## config.mk

```make
export PLATFORM = ihp-sg13g2
export DESIGN_NAME = ddr_req_scheduler
export DESIGN_NICKNAME = d
export VERILOG_FILES = /design/src/rtl/ddr_req_scheduler.sv
export SDC_FILE = /design/constraint.sdc
export NUM_CORES = 1
export LEC_CHECK = 0
export BUFFER_PORTS_ARGS = -buffer_cell sg13g2_buf_2
export CAP_MARGIN = 20
export CELL_PAD_IN_SITES_DETAIL_PLACEMENT = 1
export CELL_PAD_IN_SITES_GLOBAL_PLACEMENT = 2
export CORE_ASPECT_RATIO = 0.8
export CORE_MARGIN = 20
export CORE_UTILIZATION = 30
export CTS_CLUSTER_DIAMETER = 60
export DETAILED_ROUTE_END_ITERATION = 12
export GPL_ROUTABILITY_DRIVEN = 0
export GPL_TIMING_DRIVEN = 0
export PLACE_DENSITY = 0.82
export RECOVER_POWER = 25
export SLEW_MARGIN = 20
export SYNTH_ARGS = -nofsm -noshare
export SYNTH_HDL_FRONTEND = slang
export SYNTH_SLANG_ARGS = --single-unit
```

## constraint.sdc

```tcl
create_clock -name clk -period 2.9 [get_ports clk]
set_input_delay 0.145 -clock clk [delete_from_list [all_inputs] [get_ports clk]]
set_output_delay 0.145 -clock clk [all_outputs]
set_load 0.1 [all_outputs]
```

## src/rtl/ddr_req_scheduler.sv

```systemverilog
// Arbitrates the capture-side write requester and the read-back requester onto the MIG DDR2 app_* interface.
// Define DDR_SCHED_WR_PRIORITY_EN for strict write priority instead of burst-limited round-robin.
module ddr_req_scheduler #(
    parameter int ADDR_WIDTH         = 27,
    parameter int DATA_WIDTH         = 128,
    parameter int MAX_BURST          = 8,
    parameter int MAX_RD_OUTSTANDING = 16
) (
    input  logic                                        clk,
    input  logic                                        resetn,
    input  logic                                        init_calib_complete,
    input  logic                                        wr_req,
    input  logic [ADDR_WIDTH-1:0]                       wr_adx,
    input  logic [DATA_WIDTH-1:0]                       wr_data,
    output logic                                        wr_ack,
    input  logic                                        rd_req,
    input  logic [ADDR_WIDTH-1:0]                       rd_adx,
    output logic                                        rd_ack,
    output logic                                        app_en,
    output logic [2:0]                                  app_cmd,
    output logic [ADDR_WIDTH-1:0]                       app_addr,
    input  logic                                        app_rdy,
    output logic [DATA_WIDTH-1:0]                       app_wdf_data,
    output logic                                        app_wdf_wren,
    output logic                                        app_wdf_end,
    input  logic                                        app_wdf_rdy,
    input  logic                                        app_rd_data_valid,
    output logic [$clog2(MAX_RD_OUTSTANDING+1)-1:0]     rd_outstanding,
    output logic                                        busy
);

    localparam int CNT_W = $clog2(MAX_RD_OUTSTANDING + 1);

    typedef enum logic [1:0] {
        IDLE,
        ISSUE_WR,
        ISSUE_RD
    } state_t;

    state_t state;
    state_t next_state;

    logic wr_elig;
    logic rd_elig;
    logic grant_wr;
    logic grant_rd;
    logic cmd_acc;
    logic data_acc;
    logic cmd_done;
    logic data_done;

`ifndef DDR_SCHED_WR_PRIORITY_EN
    localparam int BURST_W = $clog2(MAX_BURST + 1);

    logic               last_wr;
    logic [BURST_W-1:0] burst_cnt;
    logic               keep_last;

    // burst_cnt == 0 only before the first grant, so the first tie goes to the write
    assign keep_last = (burst_cnt != '0) && (burst_cnt < BURST_W'(MAX_BURST));
`endif

    always_comb begin
        wr_elig  = init_calib_complete && wr_req;
        rd_elig  = init_calib_complete && rd_req &&
                   (rd_outstanding < CNT_W'(MAX_RD_OUTSTANDING));
        grant_wr = 1'b0;
        grant_rd = 1'b0;
        if (state == IDLE) begin
`ifdef DDR_SCHED_WR_PRIORITY_EN
            grant_wr = wr_elig;
            grant_rd = rd_elig && !wr_req;
`else
            if (wr_elig && rd_elig) begin
                grant_wr = keep_last ? last_wr : !last_wr;
                grant_rd = !grant_wr;
            end else begin
                grant_wr = wr_elig;
                grant_rd = rd_elig;
            end
`endif
        end
    end

    always_ff @(posedge clk or negedge resetn) begin
        if (!resetn) begin
            state <= IDLE;
        end else begin
            state <= next_state;
        end
    end

    always_comb begin
        next_state = state;
        case (state)
            IDLE: begin
                if (grant_wr) begin
                    next_state = ISSUE_WR;
                end else if (grant_rd) begin
                    next_state = ISSUE_RD;
                end
            end
            ISSUE_WR: begin
                if ((cmd_done || cmd_acc) && (data_done || data_acc)) begin
                    next_state = IDLE;
                end
            end
            ISSUE_RD: begin
                if (app_rdy) begin
                    next_state = IDLE;
                end
            end
            default: next_state = IDLE;
        endcase
    end

    // Command and write data are handshaken independently; each drops once accepted
    always_comb begin
        app_en       = ((state == ISSUE_WR) && !cmd_done) || (state == ISSUE_RD);
        app_cmd      = (state == ISSUE_RD) ? 3'b001 : 3'b000;
        app_wdf_wren = (state == ISSUE_WR) && !data_done;
        app_wdf_end  = app_wdf_wren;
        busy         = (state != IDLE);
        cmd_acc      = app_en && app_rdy;
        data_acc     = app_wdf_wren && app_wdf_rdy;
    end

    always_ff @(posedge clk or negedge resetn) begin
        if (!resetn) begin
            app_addr     <= '0;
            app_wdf_data <= '0;
            wr_ack       <= 1'b0;
            rd_ack       <= 1'b0;
            cmd_done     <= 1'b0;
            data_done    <= 1'b0;
        end else begin
            wr_ack <= grant_wr;
            rd_ack <= grant_rd;
            if (grant_wr) begin
                app_addr     <= wr_adx;
                app_wdf_data <= wr_data;
            end else if (grant_rd) begin
                app_addr <= rd_adx;
            end
            if (grant_wr || grant_rd) begin
                cmd_done  <= 1'b0;
                data_done <= 1'b0;
            end else if (state == ISSUE_WR) begin
                if (cmd_acc) begin
                    cmd_done <= 1'b1;
                end
                if (data_acc) begin
                    data_done <= 1'b1;
                end
            end
        end
    end

`ifndef DDR_SCHED_WR_PRIORITY_EN
    always_ff @(posedge clk or negedge resetn) begin
        if (!resetn) begin
            last_wr   <= 1'b0;
            burst_cnt <= '0;
        end else if (grant_wr || grant_rd) begin
            last_wr <= grant_wr;
            if (grant_wr != last_wr) begin
                burst_cnt <= BURST_W'(1);
            end else if (burst_cnt < BURST_W'(MAX_BURST)) begin
                burst_cnt <= burst_cnt + BURST_W'(1);
            end
        end
    end
`endif

    // Credits are reserved at grant time so the return buffer can never overflow
    always_ff @(posedge clk or negedge resetn) begin
        if (!resetn) begin
            rd_outstanding <= '0;
        end else if (grant_rd && !app_rd_data_valid) begin
            rd_outstanding <= rd_outstanding + CNT_W'(1);
        end else if (app_rd_data_valid && !grant_rd && (rd_outstanding != '0)) begin
            rd_outstanding <= rd_outstanding - CNT_W'(1);
        end
    end

endmodule

```

==> results of run 1 <==
[repair_timing]
item,CTS,global route
endpoints found under the hold margin,158,0
hold buffers,184,0
setup buffers,0,0
[sequential cells by signal, indices dropped and copies added (netlist names)]
name,count
rd_outstanding,5
burst_cnt,4
app_wdf_data,128
last_wr,1
cmd_done,1
data_done,1
app_addr,27
state,2
rd_ack,1
wr_ack,1
[power groups by stage]
stage,sequential (mW),combinational (mW),clock [mW]
4_1_cts,5.16,6.85,2.51
3_3_place_gp,5.17,6.39,0
3_5_place_dp,5.17,6.50,0
2_1_floorplan,8.84,1.33,0
5_1_grt,5.29,7.15,2.62
6_report,5.20,6.91,2.48
[per-layer routing]
metal	up-vias	global-route usage [%]	wire, microns
Metal1	3263	-	-
Metal2	3356	25.5	27000
Metal3	112	13.4	17500
Metal4	0	0.139	1100
Metal5	-	0	0
[placed cells by master, fill, tap and decap left out, drive strengths merged]
cell and instances:
a21oi 7, nor3 6, nand3b 4, or3 4
mux2 129, tielo 2, a221oi 1, and4 2
and3 1, inv 46, nand3 4, nand4 3
a22oi 31, nor4 2, nand2 8, nor2b 6
buf 494, dfrbpq 171, and2 8, o21ai 41
nand2b 9, xnor2 1, dlygate4sd3 184, nor2 10
a21o 1
[through the flow]
step / area (sq um) / total power [mW] / util, % / worst slack (ns)
after floorplan: 13000 / 10.2 / - / 1.35
after global placement: 16200 / 11.6 / 38.5 / 0.301
after detailed placement: 16600 / 11.7 / 39.5 / 0.772
after CTS: 21200 / 14.5 / 50.3 / 0.719
after global routing: 21200 / 15.1 / 50.3 / 0.494
final: 21200 / 14.6 / 50.3 / 0.674
[worst min-delay path: stages]
cell and delay (ns):
buf_1 0.13, nand3_1 0.07, a221oi_1 0.06
[kinds of logic after synthesis]
group,Yosys count,share of synthesized area (%)
flops,171,64.4
mux,129,18.0
compound gates,81,6.14
buf+inv,69,6.33
simple gates,67,4.96
xor+xnor,1,0.112
other cells,1,0.0558
[layout make-up]
type                            count  area, sq um  share of cell area (%)
Tie cell                            2         14.5                  0.0684
Sequential cell                   171         8380                    39.5
Clock buffer                       49         1500                    7.09
Inverter                           35          209                   0.984
Clock inverter                     11         59.9                   0.282
Multi-Input combinational cell    278         3800                    17.9
Buffer                             34          615                    2.90
Timing Repair Buffer              595         6630                    31.2
[worst paths after layout]
check | slack (ns) | start | cells past startpoint | to
worst max-delay path | 0.67 | last_wr$_DFFE_PN0P_ | 12 | app_addr[9]$_DFFE_PN0P_
worst min-delay path | 0.07 | app_rd_data_valid | 3 | rd_outstanding[0]$_DFFE_PN0P_
worst max register to register | 0.67 | last_wr$_DFFE_PN0P_ | 12 | app_addr[9]$_DFFE_PN0P_
worst min register to register | 0.30 | cmd_done$_DFFE_PN0P_ | 2 | cmd_done$_DFFE_PN0P_
max in group asynchronous | 1.86 | resetn | 5 | app_wdf_data[110]$_DFFE_PN0P_
min in group asynchronous | 0.30 | resetn | 3 | app_wdf_data[5]$_DFFE_PN0P_
==> metrics, run 1 <==
outcome complete, but fails checks; failing checks max-fanout violations; Reg power frac 35.6%; maximum fanout along the worst path 8; setup violators final 0; Die Wd 273 microns; TAP cells 0; FF+latch count, synth 171; most frequent cells after synthesis dfrbpq_1 (171), mux2_1 (128), o21ai_1 (41); critical path cell sequence buf_2 -> buf_1 -> nand3b_1 -> and4_1 -> nand2_2 -> inv_4 -> buf_1 -> buf_8 -> buf_1 -> a22oi_1 -> o21ai_1 -> dlygate4sd3_1; top cells by area, synth dfrbpq_1 (64%), mux2_1 (18%), buf_8 (2.9%), o21ai_1 (2.9%), a22oi_1 (2.6%); initial antenna violation count 0; Inserted Clock Buffers 49; post-layout min period 2.23 ns; drt drc 0; iteration-0 DRC count of the detailed router 318; Area Overhead vs Synth 63.0%; Tcrit/Tclk final 76.8%; # nets final 1356; Final Hold Fails 0; clk_skew 0.0196 ns; Slew Limit Headroom 81.2%; Clk Latency, worst-skew pair 0.38 ns; Clock transition at path regs 0.03 ns; max incr delay on CP 0.41 ns; worst path bufs/invs 7; Resize count post-CTS 0; delay-heaviest family, CP buffers and inverters; Hold Slack 0.0694 ns; HP Class in2reg; share of cells above drive strength 1 37.0%; Sw Ratio 43.1%; IO Pins 359; detailed-router iteration count before antenna repair 4; core area 42200 sq um; Least-Margin Pin Slew 0.471 ns; Mapped Cells 519; slowest CP cell dlygate4sd3_1; CTS tree done; required time worst endpoint 3.14 ns; gr ovfl total 0; CP most frequent cell buf_1; row count 48; pin count of the biggest net entering global routing 17; Final HPWL DP 31400 microns; placed insts 931; Antenna diodes 0; global-route wire length before repair 64500 microns; Final Slew Violations 0; IO buf count 354; Psw 6.30 mW; Worst VDD drop 0.00751 V; dominant cell type by area after synthesis dfrbpq_1; clock root cell buf_8; Synth Area per Inst 25.1 sq um; Clk pwr share 17.0%; fmax 449 MHz; Max Cap Viol 0; crit start category flip-flop; RSZ-0062 raised after global routing no; Pwr Density 688 nW/um^2; critical path capture point type flip-flop; register area share after synthesis 64.4%; CTS max path bufs 3; Synth Cell Area 13000 sq um; Via-to-Cell Ratio 5.73; clock sink count 171; post-route insts no fill 1175; die area 61700 sq um; per-cell routed wire length 38.8 microns; starting density of the core 30.9%; vias 6731; Data arrival, critical path 2.47 ns; Logic pwr share 47.4%; total wire length 45600 microns; fillers 2639; Max H-tree Level 5; Pint 8.30 mW; synth warn 1; Leakage 1420 nW; count leader, synth dfrbpq_1; kind of critical path reg2reg; Main synth FF type dfrbpq_1; Die Span Y 226 microns; setup TNS 0 ns; GRT Resource Usage Total 9.45%; Synth cell types 35; number of global-route vias before repair 7462; max-fanout violation count 1; Detail Route Antenna Nets 0; Synth top area share 64.4%
(Power assumes the default switching activity.)
==> run 2, diff against run 1 <==
--- a/config.mk
+++ b/config.mk
@@ -11,12 +11,12 @@
 export CELL_PAD_IN_SITES_GLOBAL_PLACEMENT = 2
 export CORE_ASPECT_RATIO = 0.8
 export CORE_MARGIN = 20
-export CORE_UTILIZATION = 30
+export CORE_UTILIZATION = 29
 export CTS_CLUSTER_DIAMETER = 60
 export DETAILED_ROUTE_END_ITERATION = 12
 export GPL_ROUTABILITY_DRIVEN = 0
 export GPL_TIMING_DRIVEN = 0
-export PLACE_DENSITY = 0.82
+export PLACE_DENSITY = 0.83
 export RECOVER_POWER = 25
 export SLEW_MARGIN = 20
 export SYNTH_ARGS = -nofsm -noshare
==> constraint.sdc (replaced) <==
create_clock -name clk -period 2 [get_ports clk]
set_input_delay 0.1 -clock clk [delete_from_list [all_inputs] [get_ports clk]]
set_output_delay 0.1 -clock clk [all_outputs]
set_load 0.1 [all_outputs]
==> metrics, run 2 (synthesis gave the netlist of run 1 again) <==
outcome complete, but fails checks (unchanged); failing checks max-fanout violations (unchanged); IO Pins 359 (unchanged); Metal3 wire length 17600 microns (was 17500 microns); clk_skew 0.00664 ns (was 0.0196 ns); total wire length 45400 microns (was 45600 microns); share of cells above drive strength 1 36.6% (was 37.0%); placed cell area 16700 sq um (was 16600 sq um); Max H-tree Level 5 (unchanged); row count 49 (was 48); Worst R2R Path Depth 12 (unchanged); DRT Metal2 WL 26900 microns (was 27000 microns); Layout Utilization 48.4% (was 50.3%); r2r setup slk 0.13 ns (was 0.67 ns); RSZ-0062 raised after global routing no (unchanged); critical path capture point type flip-flop (unchanged); Pint 11.8 mW (was 8.30 mW); max reg flops 128 (unchanged); overall power 20.9 mW (was 14.6 mW); IO buf count 354 (unchanged); Psw 9.08 mW (was 6.30 mW); Die Wd 277 microns (was 273 microns); per-cell routed wire length 38.6 microns (was 38.8 microns); # nets final 1358 (was 1356); Final Slew Violations 0 (unchanged); gr ovfl total 0 (unchanged); kind of critical path reg2reg (unchanged); Least-Margin Pin Slew 0.453 ns (was 0.471 ns); reg2reg end app_wdf_data[11]$_DFFE_PN0P_ (was app_addr[9]$_DFFE_PN0P_); HP Class in2reg (unchanged); iteration-0 DRC count of the detailed router 380 (was 318); Area Overhead vs Synth 63.1% (was 63.0%); Detail Route Antenna Nets 0 (unchanged); GRT Resource Usage Total 9.13% (was 9.45%); Tcrit/Tclk final 93.7% (was 76.8%); maximum fanout along the worst path 8 (unchanged); DR WL Metal4 998 microns (was 1100 microns); Pwr Density 983 nW/um^2 (was 688 nW/um^2); RR Startpoint burst_cnt[1]$_DFFE_PN0P_ (was last_wr$_DFFE_PN0P_); Leakage 1520 nW (was 1420 nW); setup TNS 0 ns (unchanged); detailed-router iteration count before antenna repair 4 (unchanged); Hold EP rd_outstanding[3]$_DFFE_PN0P_ (was rd_outstanding[0]$_DFFE_PN0P_); Clk pwr share 17.2% (was 17.0%); Reg power frac 36.1% (was 35.6%); clock sink count 171 (unchanged); required time worst endpoint 2.24 ns (was 3.14 ns); Sw Ratio 43.5% (was 43.1%); pin count of the biggest net entering global routing 17 (unchanged); Antenna diodes 0 (unchanged); fmax 533 MHz (was 449 MHz); Die Span Y 229 microns (was 226 microns); Data arrival, critical path 2.12 ns (was 2.47 ns); most frequent cells in the layout buf_2 (354), dlygate4sd3_1 (184), dfrbpq_1 (171), mux2_1 (128), buf_1 (72) (was buf_2 (358), dlygate4sd3_1 (184), dfrbpq_1 (171), mux2_1 (128), buf_1 (66)); initial antenna violation count 0 (unchanged); TAP cells 0 (unchanged); post-layout min period 1.87 ns (was 2.23 ns); Hold Path Depth 3 (unchanged); vias 6726 (was 6731); starting density of the core 29.7% (was 30.9%); global-route wire length before repair 64100 microns (was 64500 microns); Final Hold Fails 0 (unchanged); core area 43800 sq um (was 42200 sq um); Worst VDD drop 0.00957 V (was 0.00751 V); Slew Limit Headroom 81.9% (was 81.2%); max-fanout violation count 1 (unchanged); setup violators final 0 (unchanged); commonest non-fill, non-tap cell in the layout buf_2 (unchanged); Clock transition at path regs 0.03 ns (about the same); number of global-route vias before repair 7364 (was 7462); Biggest register app_wdf_data (unchanged); CTS tree done (unchanged); Clk Latency, worst-skew pair 0.37 ns (was 0.38 ns); Inserted Clock Buffers 49 (unchanged); Max Cap Viol 0 (unchanged); CP Launch Point burst_cnt[1]$_DFFE_PN0P_ (was last_wr$_DFFE_PN0P_); die area 63500 sq um (was 61700 sq um); post-route cell area 21200 sq um (about the same); clock root cell buf_8 (unchanged); Largest regs app_wdf_data x128, app_addr x27, rd_outstanding x5 (unchanged); crit start category flip-flop (unchanged); drt drc 0 (unchanged); origin of the worst min-delay path app_rd_data_valid (unchanged); Via-to-Cell Ratio 5.71 (was 5.73); Logic pwr share 46.6% (was 47.4%); CTS max path bufs 3 (unchanged); Final HPWL DP 32000 microns (was 31400 microns)
run 2: worst max-delay path by stage:
stage / to / slack (ns) / cells past startpoint
2_1_floorplan: state[0]$_DFFE_PN0P_ / 0.47 / 5
3_3_place_gp: app_wdf_data[119]$_DFFE_PN0P_ / -0.58 / 1
3_5_place_dp: app_wdf_data[83]$_DFFE_PN0P_ / -0.11 / 12
4_1_cts: app_wdf_data[51]$_DFFE_PN0P_ / 0.007 / 12
5_1_grt: app_addr[16]$_DFFE_PN0P_ / 0.0001 / 9
6_report: app_wdf_data[11]$_DFFE_PN0P_ / 0.13 / 12
run 2: power by group through the flow:
stage / clock [mW] / combinational (mW) / sequential [mW]
after floorplan: 0 / 1.93 / 12.8
after global placement: 0 / 9.28 / 7.49
after detailed placement: 0 / 9.43 / 7.49
after CTS: 3.63 / 9.71 / 7.48
after global routing: 3.80 / 10.1 / 7.66
final: 3.59 / 9.73 / 7.53
run 2: final cells by class:
class | instances | area [sq um]
Tie cell | 2 | 14.5
Sequential cell | 171 | 8380
Multi-Input combinational cell | 278 | 3800
Buffer | 34 | 615
Fill cell | 2790 | 22600
Inverter | 35 | 209
Clock inverter | 11 | 59.9
Timing Repair Buffer | 597 | 6640
Clock buffer | 49 | 1500
run 2: repair_timing:
action                                 in CTS  in global routing
hold buffers                              184                  0
setup endpoints to repair                  64                 29
cloned                                      0                  0
endpoints found under the hold margin     159                  0
setup buffers                               0                  0
gates resized for setup                     1                  6
run 2: metrics by stage:
stage,worst slack (ns),instances,hold WS [ns]
global placement,-0.584,874,0.262
detailed placement,-0.106,933,0.281
floorplan,0.471,520,0.182
global route,0.0000993,1177,0.0184
CTS,0.00674,1177,0.00587
finish,0.125,1177,0.0247
run 2: layer usage:
layer,GRT usage (%),vias up,share of wire (%)
Metal5,0,-,0.018
Metal4,0.193,2,2.2
Metal3,12.7,124,39
Metal2,25.2,3323,59
Metal1,-,3277,-
run 2: worst max-delay path: stages (launching register included):
cell	delay, ns
dfrbpq_1	0.18
buf_8	0.08
nor3_2	0.20
nor2_2	0.07
xnor2_1	0.10
a21o_1	0.12
buf_4	0.10
inv_8	0.04
buf_16	0.07
buf_2	0.21
buf_8	0.14
buf_1	0.22
mux2_1	0.22
==> run 3, diff against run 2 <==
--- a/config.mk
+++ b/config.mk
@@ -12,6 +12,7 @@
 export CORE_ASPECT_RATIO = 0.8
 export CORE_MARGIN = 20
 export CORE_UTILIZATION = 29
+export CTS_BUF_LIST = sg13g2_buf_16
 export CTS_CLUSTER_DIAMETER = 60
 export DETAILED_ROUTE_END_ITERATION = 12
 export GPL_ROUTABILITY_DRIVEN = 0
==> metrics, run 3 (synthesis gave the netlist of run 1 again) <==
die area 63500 sq um (unchanged); Final HPWL DP 32000 microns (unchanged); overall power 22.0 mW (was 20.9 mW); starting density of the core 29.7% (unchanged); critical path capture point type flip-flop (unchanged); drt drc 0 (unchanged); GRT Resource Usage Total 8.66% (was 9.13%); Antenna diodes 0 (unchanged); Clk Latency, worst-skew pair 0.28 ns (was 0.37 ns); fmax 542 MHz (was 533 MHz); failing checks max-fanout violations (unchanged); Pwr Density 1040 nW/um^2 (was 983 nW/um^2); post-layout min period 1.85 ns (was 1.87 ns); Leakage 1530 nW (was 1520 nW); Area Overhead vs Synth 62.5% (was 63.1%); Die Span Y 229 microns (unchanged); initial antenna violation count 0 (unchanged); RSZ-0062 raised after global routing no (unchanged); Detail Route Antenna Nets 0 (unchanged); Final Hold Fails 0 (unchanged); core area 43800 sq um (unchanged); CTS max path bufs 3 (unchanged); Slew Limit Headroom 81.7% (was 81.9%); max-fanout violation count 1 (unchanged); clock root cell buf_16 (was buf_8); Hold Slack 0.0116 ns (was 0.0247 ns); Least-Margin Pin Slew 0.458 ns (was 0.453 ns); IO buf count 354 (unchanged); outcome complete, but fails checks (unchanged); IO Pins 359 (unchanged); Final Slew Violations 0 (unchanged); clk_skew 0.00529 ns (was 0.00664 ns); TAP cells 0 (unchanged); Worst VDD drop 0.0195 V (was 0.00957 V); vias 6406 (was 6726); detailed-router iteration count before antenna repair 4 (unchanged); kind of critical path reg2reg (unchanged); Via-to-Cell Ratio 5.66 (was 5.71); Die Wd 277 microns (unchanged); global-route wire length before repair 60900 microns (was 64100 microns); number of global-route vias before repair 7121 (was 7364); Tcrit/Tclk final 92.3% (was 93.7%); max reg flops 128 (unchanged); clock sink count 171 (unchanged); total wire length 43300 microns (was 45400 microns); share of cells above drive strength 1 35.5% (was 36.6%); row count 49 (unchanged); placed cell area 16700 sq um (unchanged); per-cell routed wire length 38.3 microns (was 38.6 microns); Max Cap Viol 0 (unchanged); Data arrival, critical path 2.01 ns (was 2.12 ns); gr ovfl total 0 (unchanged); most frequent cells in the layout buf_2 (325), dfrbpq_1 (171), dlygate4sd3_1 (139), mux2_1 (128), buf_1 (101) (was buf_2 (354), dlygate4sd3_1 (184), dfrbpq_1 (171), mux2_1 (128), buf_1 (72)); Inserted Clock Buffers 49 (unchanged); CTS tree done (unchanged); # nets final 1313 (was 1358); commonest non-fill, non-tap cell in the layout buf_2 (unchanged); HP Class in2reg (unchanged); r2r setup slk 0.15 ns (was 0.13 ns); Clock transition at path regs 0.02 ns (was 0.03 ns); iteration-0 DRC count of the detailed router 302 (was 380); maximum fanout along the worst path 8 (unchanged); pin count of the biggest net entering global routing 17 (unchanged); Biggest register app_wdf_data (unchanged); post-route cell area 21100 sq um (was 21200 sq um); required time worst endpoint 2.16 ns (was 2.24 ns); Max H-tree Level 5 (unchanged); Largest regs app_wdf_data x128, app_addr x27, rd_outstanding x5 (unchanged); setup violators final 0 (unchanged); crit start category flip-flop (unchanged)
run 3: changes by cell type in the layout (fill, tap and decap cells not counted):
cell / previous run / this run
dlygate4sd3_1: 184 / 139
buf_1: 72 / 101
buf_2: 354 / 325
buf_8: 49 / 16
buf_16: 18 / 51
run 3: what timing repair did:
item	CTS	global route
setup buffers	0	0
gates resized for setup	1	6
hold endpoints to repair	131	9
cloned	0	0
setup endpoints to repair	64	24
hold buffers	130	9
run 3: worst max-delay path, stage by stage, from the launching register on:
cell and delay [ns]:
dfrbpq_1 0.18, buf_8 0.08, nor3_2 0.19, nor2_2 0.07, xnor2_1 0.10, a21o_1 0.12, buf_4 0.10, inv_8 0.04
buf_16 0.07, buf_2 0.20, buf_8 0.14, buf_1 0.21, mux2_1 0.22
run 3: stage by stage:
stage,util (%),cells,worst slack (ns),TNS [ns]
detailed placement,38.0,933,-0.106,-2.95
global route,48.3,1132,0.0145,0
global placement,37.0,874,-0.584,-86.50
finish,48.3,1132,0.154,0
CTS,48.1,1123,0.0105,0
floorplan,-,520,0.471,0
run 3: area by class of cell:
type | count | area [sq um]
fillers | 2776 | 22700
flip-flops and latches | 171 | 8380
repair buffers | 552 | 5850
multi-input cells | 278 | 3800
clock buffers | 49 | 2220
plain buffers | 34 | 615
inverters | 35 | 209
clock inverters | 11 | 59.9
tie cells | 2 | 14.5
run 3: layer usage:
| layer | part of all wire, % | GRT usage (%) | routed length [microns] |
|---|---|---|---|
| Metal4 | 1.9 | 0.152 | 803 |
| Metal5 | 0 | 0 | 0 |
| Metal2 | 58 | 23.2 | 25300 |
| Metal3 | 40 | 12.5 | 17300 |
run 3: power by group:
part	internal [mW]	switching, mW
sequential	6.92	0.594
clock	3.57	1.39
combinational	2.31	7.20
total	12.8	9.19
run 3: path summary, 6_finish.rpt:
kind                                          startpoint                      endpoint  cells after the start
worst max-delay path            burst_cnt[1]$_DFFE_PN0P_  app_wdf_data[11]$_DFFE_PN0P_                     12
worst min-delay path                          wr_adx[24]      app_addr[24]$_DFFE_PN0P_                      3
worst max register to register  burst_cnt[1]$_DFFE_PN0P_  app_wdf_data[11]$_DFFE_PN0P_                     12
worst min register to register      cmd_done$_DFFE_PN0P_          cmd_done$_DFFE_PN0P_                      2
max in group asynchronous                         resetn   app_wdf_data[3]$_DFFE_PN0P_                      6
min in group asynchronous                         resetn  app_wdf_data[74]$_DFFE_PN0P_                      3
